File: src/rtl/cordic_share_ctrl.sv
// Time-multiplexes one shared CORDIC core between two operands: issues x_one,
// waits for its result, then issues x_two, with a per-operand wait timeout.
`timescale 1ns/1ps
module cordic_share_ctrl #(
  parameter int CORDIC_DATA_WIDTH = 22,
  parameter int TIMEOUT_CYCLES    = 64
) (
  input  logic                         clk,
  input  logic                         rst,
  input  logic                         clk_en,
  input  logic                         start,
  input  logic [CORDIC_DATA_WIDTH-1:0] x_one,
  input  logic [CORDIC_DATA_WIDTH-1:0] x_two,
  output logic                         cordic_start,
  output logic [CORDIC_DATA_WIDTH-1:0] cordic_x,
  input  logic                         cordic_done,
  input  logic [CORDIC_DATA_WIDTH-1:0] cordic_result,
  output logic [CORDIC_DATA_WIDTH-1:0] out_one,
  output logic [CORDIC_DATA_WIDTH-1:0] out_two,
  output logic                         busy,
  output logic                         done,
  output logic                         error
);

  localparam int CW = $clog2(TIMEOUT_CYCLES + 1);
  localparam logic [CW-1:0] TMO = CW'(TIMEOUT_CYCLES);

  localparam logic [2:0] S_IDLE      = 3'd0;
  localparam logic [2:0] S_ISSUE_ONE = 3'd1;
  localparam logic [2:0] S_WAIT_ONE  = 3'd2;
  localparam logic [2:0] S_ISSUE_TWO = 3'd3;
  localparam logic [2:0] S_WAIT_TWO  = 3'd4;
  localparam logic [2:0] S_DONE      = 3'd5;

  logic [2:0]                   state_q, state_d;
  logic [CW-1:0]                cnt_q, cnt_d;
  logic [CORDIC_DATA_WIDTH-1:0] x1_q, x1_d, x2_q, x2_d;
  logic [CORDIC_DATA_WIDTH-1:0] cx_q, cx_d, out1_q, out1_d, out2_q, out2_d;
  logic                         cstart_q, cstart_d, done_q, done_d, err_q, err_d;

  always_comb begin
    state_d  = state_q;
    cnt_d    = cnt_q;
    x1_d     = x1_q;
    x2_d     = x2_q;
    cx_d     = cx_q;
    out1_d   = out1_q;
    out2_d   = out2_q;
    err_d    = err_q;
    cstart_d = 1'b0;
    done_d   = 1'b0;
    case (state_q)
      S_IDLE: begin
        if (start) begin
          x1_d     = x_one;
          x2_d     = x_two;
          err_d    = 1'b0;
          cx_d     = x_one;
          cstart_d = 1'b1;
          state_d  = S_ISSUE_ONE;
        end
      end
      S_ISSUE_ONE: begin
        cnt_d   = '0;
        state_d = S_WAIT_ONE;
      end
      S_WAIT_ONE: begin
        // A result arriving on the timeout cycle wins over the timeout.
        if (cordic_done || cnt_q == TMO) begin
          if (cordic_done) begin
            out1_d = cordic_result;
          end else begin
            out1_d = '0;
            err_d  = 1'b1;
          end
          cx_d     = x2_q;
          cstart_d = 1'b1;
          state_d  = S_ISSUE_TWO;
        end else begin
          cnt_d = cnt_q + 1'b1;
        end
      end
      S_ISSUE_TWO: begin
        cnt_d   = '0;
        state_d = S_WAIT_TWO;
      end
      S_WAIT_TWO: begin
        if (cordic_done || cnt_q == TMO) begin
          if (cordic_done) begin
            out2_d = cordic_result;
          end else begin
            out2_d = '0;
            err_d  = 1'b1;
          end
          done_d  = 1'b1;
          state_d = S_DONE;
        end else begin
          cnt_d = cnt_q + 1'b1;
        end
      end
      S_DONE:  state_d = S_IDLE;
      default: state_d = S_IDLE;
    endcase
  end

  always_ff @(posedge clk) begin
    if (!rst) begin
      state_q  <= S_IDLE;
      cnt_q    <= '0;
      x1_q     <= '0;
      x2_q     <= '0;
      cx_q     <= '0;
      out1_q   <= '0;
      out2_q   <= '0;
      cstart_q <= 1'b0;
      done_q   <= 1'b0;
      err_q    <= 1'b0;
    end else if (clk_en) begin
      state_q  <= state_d;
      cnt_q    <= cnt_d;
      x1_q     <= x1_d;
      x2_q     <= x2_d;
      cx_q     <= cx_d;
      out1_q   <= out1_d;
      out2_q   <= out2_d;
      cstart_q <= cstart_d;
      done_q   <= done_d;
      err_q    <= err_d;
    end
  end

  assign cordic_start = cstart_q;
  assign cordic_x     = cx_q;
  assign out_one      = out1_q;
  assign out_two      = out2_q;
  assign busy         = (state_q != S_IDLE);
  assign done         = done_q;
  assign error        = err_q;

endmodule

File: config.mk
export PLATFORM = asap7
export DESIGN_NAME = cordic_share_ctrl
export DESIGN_NICKNAME = d
export VERILOG_FILES = /design/src/rtl/cordic_share_ctrl.sv
export SDC_FILE = /design/constraint.sdc
export NUM_CORES = 1
export LEC_CHECK = 0
export BUFFER_PORTS_ARGS = -buffer_cell BUFx2_ASAP7_75t_R
export CORE_ASPECT_RATIO = 1.2
export CORE_MARGIN = 1.5
export CORE_UTILIZATION = 56
export CORNER = TC
export DETAILED_ROUTE_END_ITERATION = 7
export GPL_ROUTABILITY_DRIVEN = 0
export GPL_TIMING_DRIVEN = 1
export PLACE_DENSITY_LB_ADDON = 0.15
export SLEW_MARGIN = 10
export SYNTH_ARGS = -nofsm -noshare
export SYNTH_HDL_FRONTEND = slang
export SYNTH_SLANG_ARGS = --single-unit
File: constraint.sdc
# times in ps, capacitances in fF
create_clock -name clk -period 349 [get_ports clk]
set_input_delay 0 -clock clk [delete_from_list [all_inputs] [get_ports clk]]
set_output_delay 0 -clock clk [all_outputs]
set_load 0.5 [all_outputs]
==> results of run 1 <==
## Yosys cell counts
cell type	instances	share of area
AOI21x1	46	0.073
AO22x1	1	0.0018
OR3x1	6	0.0071
AND2x2	7	0.0083
OA211x2	50	0.079
AO21x1	70	0.083
INVx1	103	0.061
AO32x1	1	0.0016
DFFHQNx1	101	0.40
OR5x1	1	0.0016
AO31x2	2	0.0063
NOR2x1	2	0.0024
BUFx12f	1	0.0036
OR4x1	3	0.0042
AO221x2	3	0.0065
XOR2x2	1	0.0022
BUFx4f	4	0.0063
BUFx3	6	0.0071
OA21x2	70	0.097
BUFx6f	2	0.0040
NAND3x1	2	0.0044
AO211x2	3	0.0095
AND4x1	3	0.0042
NAND2x1	6	0.0071
OAI21x1	1	0.0016
NOR3x1	6	0.013
AND3x1	50	0.059
OR2x2	2	0.0024
BUFx2	42	0.042
MAJx2	1	0.0018
## cells by family after synthesis
| kind of cell | Yosys count |
|---|---|
| fa+ha+maj | 1 |
| simple gates | 88 |
| flops | 101 |
| compound gates | 247 |
| xor+xnor | 1 |
| buf+inv | 158 |
## sequential cells by signal (all words and copies together), names as in the netlist
register	count
out_two	22
cordic_x	22
cnt_q	7
done	1
error	1
out_one	22
state_q	3
x2_q	22
cordic_start	1
## critical path: cells and delay by family, from the launching register on
family / cells / cell delay, ps
buffers and inverters: 1 / 38
flip-flops: 1 / 96
AND/OR/NAND/NOR: 1 / 63
AO/OA/AOI/OAI: 2 / 92
## routing by layer
metal	share of wire	wire length (µm)
M6	0	0
M4	0.11	193
M3	0.49	844
M2	0.35	604
M7	0	0
M5	0.041	70
## final timing paths
path                           startpoint                       end  slack, ps  cells after the start
setup / recovery  state_q[1]$_SDFFE_PN0P_  cordic_x[7]$_SDFFE_PN0P_         44                      4
hold / removal           cordic_result[9]   out_one[9]$_SDFFE_PN0P_          2                      5
setup reg to reg  state_q[1]$_SDFFE_PN0P_  cordic_x[7]$_SDFFE_PN0P_         44                      4
hold reg to reg        error$_SDFFE_PN0P_        error$_SDFFE_PN0P_         64                      2
## where the power goes
group	leakage, nW	internal (W)	switching [W]	total [W]
Sequential	22.4	0.000370	0.00000855	0.000379
Combinational	67.2	0.000104	0.0000854	0.000190
Clock	1.92	0.0000687	0.000118	0.000187
Total	91.5	0.000543	0.000212	0.000755
## layout make-up
| type | count | area, µm² | share of cell area |
|---|---|---|---|
| clock buffers | 12 | 1.27 | 0.0132 |
| inverters | 103 | 4.51 | 0.0470 |
| multi-input cells | 337 | 35.2 | 0.367 |
| flip-flops and latches | 101 | 29.5 | 0.307 |
| clock inverters | 4 | 0.365 | 0.00381 |
| well taps | 92 | 2.68 | 0.0280 |
| repair buffers | 301 | 22.4 | 0.233 |
## metrics by stage
step / setup slack, ps / cell area [µm²]
floorplan: 101 / 73.7
global placement: 47.2 / 83.6
detailed placement: 45.8 / 83.6
CTS: 45.2 / 95.8
global route: 32.8 / 95.8
finish: 43.7 / 95.8
==> impl_metrics.env, run 1 <==
export IMPL_worst_pin_slew_ps=158
export IMPL_synth_xor_area_frac=0.00218
export IMPL_rows=46
export IMPL_synth_fa_ha_area_frac=0.00178
export IMPL_synth_seq_cells=101
export IMPL_initial_core_util=0.570
export IMPL_stdcell_count=950
export IMPL_critPathSlowestCell="DFFHQNx1"
export IMPL_syn_inst=596
export IMPL_min_period_over_period=0.875
export IMPL_cts_setup_buffers=0
export IMPL_cts_hold_buf=145
export IMPL_tns_ps=0
export IMPL_grt_most_used_layer="M2"
export IMPL_status="finished, final reports clean"
export IMPL_synth_comb_area_leader="compound AO/OA/AOI/OAI gates"
export IMPL_syn_to_final_growth_pct=29.9
export IMPL_cts_tree="done"
export IMPL_final_cell_mix="BUFx2, INVx1, DFFHQNx1"
export IMPL_cp_data_required_time_ps=402
export IMPL_clock_path_buffers=2
export IMPL_report_final_hold_viol_count=0
export IMPL_crit_top_cell="OA211x2"
export IMPL_cts_sinks=101
export IMPL_critPathKind="register to register"
export IMPL_rsz0062_at_grt="false"
export IMPL_worstPathArrival_ps=358
export IMPL_yosysSeqAreaShare=0.399
export IMPL_worstSetupEndpointType="register"
export IMPL_drive_above_1_share=0.531
export IMPL_viasPerCell=6.57
export IMPL_final_common_cell="BUFx2"
export IMPL_die_area_um2=210
export IMPL_crit_fanout=22
export IMPL_m4_usage=0.0361
export IMPL_timing_fmax_ghz=3.28
export IMPL_leakage_nw=91.5
export IMPL_setup_violations_final=0
export IMPL_clk_latency_ps=66
export IMPL_synth_area_per_cell_um2=0.124
export IMPL_overflow=0
export IMPL_ant_nets=0
export IMPL_wire_per_inst_um=1.80
export IMPL_synth_nets=667
export IMPL_io_pins=141
export IMPL_port_buffers=140
export IMPL_cts_resized_gates=0
export IMPL_critPathMaxStageDelay_ps=96
export IMPL_syn_cell_area_um2=73.7
export IMPL_yosys_warnings=1
export IMPL_grt_use_total=0.0980
export IMPL_cap_violations=0
export IMPL_drt_iter0_drc=129
export IMPL_grtUsagem2=0.208
export IMPL_drt_drc_violations_left=0
export IMPL_root_buffer="BUFx4"
export IMPL_start_kind="register"
export IMPL_die_y_um=15.6
export IMPL_synth_compound_area_frac=0.359
export IMPL_nets=924
export IMPL_hp_class="input port to register"
export IMPL_cts_htree_levels=3
export IMPL_slew_viol_final=0
export IMPL_slew_limit_headroom=0.505
export IMPL_cts_buffers=9
export IMPL_dp_hpwl_um=1150
export IMPL_grt_pass1_vias=6006
export IMPL_die_w_um=13.5
export IMPL_dp_cells=789
export IMPL_fin_skew_ps=4.62
export IMPL_fill_cells=658
export IMPL_fin_util=0.740
export IMPL_fin_crit_ps=305
export IMPL_dr_pass1_iters=4
export IMPL_ys_types=30
export IMPL_num_antenna_cells=0
export IMPL_wirelength_um=1710
export IMPL_crit_chain="INVx1, OA211x2, NAND2x1, OA211x2"
export IMPL_fp_coreArea_um2=129
export IMPL_grt_max_degree=56
export IMPL_num_vias=6241
export IMPL_gr_usage_m3=0.200
export IMPL_synthSimpleGateAreaFrac=0.114
export IMPL_max_vdd_ir_drop_mv=4.11
export IMPL_grt_pass1_wl_um=2780
export IMPL_power_density_nw_per_um2=7890
export IMPL_total_power_w=0.000755
export IMPL_holdWs_ps=2.40
export IMPL_clkTransAtPathRegs_ps=32
(Power assumes the default switching activity.)
==> run 2, diff against run 1 <==
CAP_MARGIN = 0   (was unset)
CORE_ASPECT_RATIO = unset   (was 1.2)
HOLD_SLACK_MARGIN = 3.0   (was unset)
==> run 2 against run 1 <==
First-iteration DRC count grew 63%. Largest cell class unchanged. Global-route usage grew 0.42 points. Die area shrank 0.13%. Highest routed layer unchanged. Utilization grew 1.0 points. Fmax grew 0.81%. Count of clock-buffer cells in the layout grew 3. Critical path type unchanged. Combinational power grew 4%. Worst setup slack gained 2.4 ps.
==> impl_metrics.env, run 2 (same netlist as run 1, synthesis figures left out) <==
export IMPL_status="finished, final reports clean"
export IMPL_rsz0062_at_grt="false"
export IMPL_report_final_hold_viol_count=0
export IMPL_ant_nets=0
export IMPL_cp_data_required_time_ps=405
export IMPL_post_route_worst_setup_slack_ps=46.2
export IMPL_cap_violations=0
export IMPL_holdWs_ps=6.77
export IMPL_power_density_nw_per_um2=7900
export IMPL_dr_wl_m4_um=198
export IMPL_slew_viol_final=0
export IMPL_drt_iter0_drc=210
export IMPL_start_kind="register"
export IMPL_wirelength_um=1800
export IMPL_critPathMaxStageDelay_ps=69
export IMPL_clkTransAtPathRegs_ps=28
export IMPL_r2r_worst_path_cells=7
export IMPL_fin_skew_ps=4.62
export IMPL_wl_m2_um=657
export IMPL_port_buffers=140
export IMPL_overflow=0
export IMPL_num_antenna_cells=0
export IMPL_die_area_um2=209
export IMPL_viasPerCell=6.77
export IMPL_cts_tree="done"
export IMPL_cts_sinks=101
export IMPL_clk_latency_ps=66
export IMPL_drt_drc_violations_left=0
export IMPL_slew_limit_headroom=0.591
export IMPL_min_period_over_period=0.868
export IMPL_timing_fmax_ghz=3.30
export IMPL_nets=942
export IMPL_hp_class="input port to register"
export IMPL_fill_cells=632
export IMPL_path_delay_family="simple AND/OR/NAND/NOR gates"
export IMPL_place_area_um2=83.8
export IMPL_critPathSlowestCell="DFFHQNx1"
export IMPL_worstPathArrival_ps=358
export IMPL_max_vdd_ir_drop_mv=3.10
export IMPL_critPathKind="register to register"
export IMPL_die_w_um=14.5
export IMPL_dp_hpwl_um=1170
export IMPL_final_common_cell="BUFx2"
export IMPL_whs_path_depth=5
export IMPL_cts_htree_levels=3
export IMPL_final_cell_mix="BUFx2, INVx1, DFFHQNx1"
export IMPL_crit_chain="AND2x2, AND3x1, BUFx6f, AND3x1, BUFx2, OA21x2, BUFx2"
export IMPL_tns_ps=0
export IMPL_grt_max_degree=71
export IMPL_syn_to_final_growth_pct=32.1
export IMPL_grt_pass1_wl_um=2850
export IMPL_rows=42
export IMPL_io_pins=141
export IMPL_crit_fanout=20
export IMPL_critical_path_buf_inv_count=3
export IMPL_clock_path_buffers=2
export IMPL_root_buffer="BUFx4"
export IMPL_cp_depth=7
export IMPL_cts_buffers=9
export IMPL_wl_m3_um=872
export IMPL_drive_above_1_share=0.541
export IMPL_cts_setup_buffers=0
export IMPL_wire_per_inst_um=1.87
export IMPL_setup_violations_final=0
export IMPL_num_vias=6491
export IMPL_final_cell_area_um2=97.4
export IMPL_grt_use_total=0.102
export IMPL_dr_pass1_iters=4
export IMPL_fin_crit_ps=303
export IMPL_initial_core_util=0.568
export IMPL_preCtsSetupSlack_ps=65.3
export IMPL_worstSetupEndpointType="register"
export IMPL_grt_pass1_vias=6098
export IMPL_leakage_nw=94.1
export IMPL_worst_pin_slew_ps=131
export IMPL_die_y_um=14.5
export IMPL_fp_coreArea_um2=130
run 2: changes by cell type in the layout (fill, tap and decap cells not counted), sizes merged:
cell / change
BUF: +21
INV: -4
run 2: metrics by stage:
stage | utilization | instances | power (W)
2_1_floorplan | - | 596 | 0.000522
3_3_place_gp | 0.646 | 781 | 0.000554
3_5_place_dp | 0.646 | 781 | 0.000557
4_1_cts | 0.743 | 947 | 0.000765
5_1_grt | 0.750 | 959 | 0.000790
6_report | 0.750 | 959 | 0.000769
run 2: power breakdown:
group          internal [W]  leakage, nW  total [W]  switching (W)
combinational      0.000109         69.7   0.000198      0.0000893
sequential         0.000370         22.4   0.000377     0.00000654
clock             0.0000842         2.03   0.000194       0.000110
run 2: layout make-up:
cell class | instances | area, µm² | area share
inverter | 103 | 4.51 | 0.0463
clock buffer | 15 | 1.66 | 0.0171
sequential | 101 | 29.5 | 0.302
multi-input combinational | 337 | 35.2 | 0.361
timing repair buffer | 319 | 24.1 | 0.248
tap | 84 | 2.45 | 0.0252
run 2: repair_timing:
item | 4_1_cts | 5_1_grt
hold buffers | 151 | 12
endpoints found under the hold margin | 94 | 16
gates resized for setup | 0 | 0
run 2: final timing paths:
| path | slack, ps | startpoint | endpoint |
|---|---|---|---|
| setup / recovery | 46 | state_q[2]$_SDFFE_PN0P_ | out_one[2]$_SDFFE_PN0P_ |
| hold / removal | 7 | cordic_result[3] | out_one[3]$_SDFFE_PN0P_ |
| setup reg to reg | 46 | state_q[2]$_SDFFE_PN0P_ | out_one[2]$_SDFFE_PN0P_ |
| hold reg to reg | 64 | error$_SDFFE_PN0P_ | error$_SDFFE_PN0P_ |
run 2: routing by layer:
metal,GRT usage,vias to the layer above,part of all wire
M5,0.0341,0,0.038
M2,0.224,3402,0.37
M7,0,-,0
M6,0,0,0
M4,0.0368,78,0.11
M3,0.203,438,0.49
M1,-,2573,-
run 2: worst min-delay path, cell delays in order:
cell,delay (ps)
BUFx2,15
BUFx2,18
BUFx2,19
AND3x1,15
OA21x2,22
==> run 3, diff against run 2 <==
CORE_ASPECT_RATIO = 0.6   (was unset)
==> run 3 against run 2 <==
Sequential cell count stayed put. Critical endpoint is now cordic_x[19]$_SDFFE_PN0P_. Sequential share of layout area fell by 0.21 points. Largest cell class unchanged. Critical path depth shrank 3. Global-route usage increased by 0.13 points. Hold slack got worse by 1.6 ps.
==> impl_metrics.env, run 3 (same netlist as run 1, synthesis figures left out) <==
export IMPL_cap_violations=0
export IMPL_critPathKind="register to register"
export IMPL_gr_usage_m3=0.199
export IMPL_critPathMaxStageDelay_ps=102
export IMPL_dp_hpwl_um=1200
export IMPL_clk_latency_ps=66
export IMPL_max_vdd_ir_drop_mv=3.10
export IMPL_clock_path_buffers=2
export IMPL_num_antenna_cells=0
export IMPL_path_delay_family="flip-flops"
export IMPL_min_period_over_period=0.928
export IMPL_tns_ps=0
export IMPL_cp_data_required_time_ps=403
export IMPL_clkTransAtPathRegs_ps=31
export IMPL_drt_drc_violations_left=0
export IMPL_wirelength_um=1860
export IMPL_setup_violations_final=0
export IMPL_crit_path_start="state_q[1]$_SDFFE_PN0P_"
export IMPL_drive_above_1_share=0.551
export IMPL_io_pins=141
export IMPL_report_final_hold_viol_count=0
export IMPL_num_vias=6597
export IMPL_cts_buffers=9
export IMPL_drt_iter0_drc=170
export IMPL_wire_per_inst_um=1.94
export IMPL_fin_util=0.767
export IMPL_cts_resized_gates=0
export IMPL_grt_most_used_layer="M2"
export IMPL_start_kind="register"
export IMPL_initial_core_util=0.577
export IMPL_critical_path_buf_inv_count=1
export IMPL_worstSetupEndpointType="register"
export IMPL_rows=32
export IMPL_viasPerCell=6.88
export IMPL_fin_skew_ps=4.61
export IMPL_grt_pass1_wl_um=2900
export IMPL_m4_usage=0.0306
export IMPL_worst_pin_slew_ps=152
export IMPL_slew_viol_final=0
export IMPL_cts_sinks=101
export IMPL_grt_max_degree=68
export IMPL_final_cell_mix="BUFx2, INVx1, DFFHQNx1"
export IMPL_crit_fanout=22
export IMPL_grt_use_total=0.103
export IMPL_ant_nets=0
export IMPL_fin_crit_ps=324
export IMPL_overflow=0
export IMPL_fp_coreArea_um2=128
export IMPL_root_buffer="BUFx4"
export IMPL_grtUsagem2=0.243
export IMPL_dr_pass1_iters=4
export IMPL_timing_fmax_ghz=3.09
export IMPL_cts_setup_buffers=0
export IMPL_reg2reg_from="state_q[1]$_SDFFE_PN0P_"
export IMPL_final_common_cell="BUFx2"
export IMPL_syn_to_final_growth_pct=33.0
export IMPL_hp_class="input port to register"
export IMPL_rsz0062_at_grt="false"
export IMPL_timing_reg2reg_setup_slack_ps=25
export IMPL_status="finished, final reports clean"
export IMPL_cts_htree_levels=3
export IMPL_hold_start="start"
export IMPL_nets=961
export IMPL_crit_chain="INVx1, OA211x2, NAND2x1, OA211x2"
export IMPL_grt_pass1_vias=6149
export IMPL_die_w_um=17.8
export IMPL_power_density_nw_per_um2=7870
export IMPL_slew_limit_headroom=0.526
export IMPL_cts_tree="done"
export IMPL_leakage_nw=95.6
export IMPL_worstPathArrival_ps=378
export IMPL_critPathSlowestCell="DFFHQNx1"
export IMPL_die_area_um2=212
export IMPL_port_buffers=140
export IMPL_crit_top_cell="OA211x2"
export IMPL_die_y_um=11.9
## run 3: per-layer routing
metal,wire (µm),up-vias
M1,-,2612
M2,698,3402
M3,852,492
M4,209,91
M5,96,0
M6,0,0
M7,0,-
## run 3: worst paths after layout
kind / to / depth (start not counted)
worst max-delay path: cordic_x[19]$_SDFFE_PN0P_ / 4
worst min-delay path: state_q[0]$_SDFFE_PN0P_ / 5
worst max register to register: cordic_x[19]$_SDFFE_PN0P_ / 4
worst min register to register: error$_SDFFE_PN0P_ / 2
## run 3: layout make-up
class	count	area (µm²)
clock buffer	11	1.24
clock inverter	5	0.700
fill	640	29.8
inverter	103	4.51
multi-input combinational	337	35.2
sequential	101	29.5
tap	64	1.87
timing repair buffer	338	25.1
## run 3: power by group
part | internal [W] | total (W) | switching [W]
Clock | 0.0000727 | 0.000195 | 0.000123
Sequential | 0.000370 | 0.000379 | 0.00000854
Combinational | 0.000108 | 0.000197 | 0.0000892
## run 3: through the flow
| stage | hold WS [ps] | worst slack, ps | instances | instance area [µm²] | power [W] |
|---|---|---|---|---|---|
| 4_1_cts | -11.5 | 29.6 | 935 | 96.3 | 0.000766 |
| 3_3_place_gp | 35.7 | 38.9 | 762 | 82.9 | 0.000555 |
| 6_report | 5.12 | 25.0 | 959 | 98.1 | 0.000771 |
| 2_1_floorplan | 19.4 | 101 | 596 | 73.7 | 0.000522 |
| 5_1_grt | 3.66 | 14.5 | 959 | 98.1 | 0.000792 |
| 3_5_place_dp | 35.9 | 30.7 | 762 | 82.9 | 0.000557 |
## run 3: timing repair
item / in CTS / in global routing
hold endpoints to repair: 94 / 25
hold buffers: 157 / 24
setup endpoints to repair: 0 / 0
## run 3: worst reg2reg max path: cells and delay by family (launching register included)
kind | cells | stage delay, ps
flops | 1 | 102
compound gates | 2 | 102
simple gates | 1 | 70
buf+inv | 1 | 40
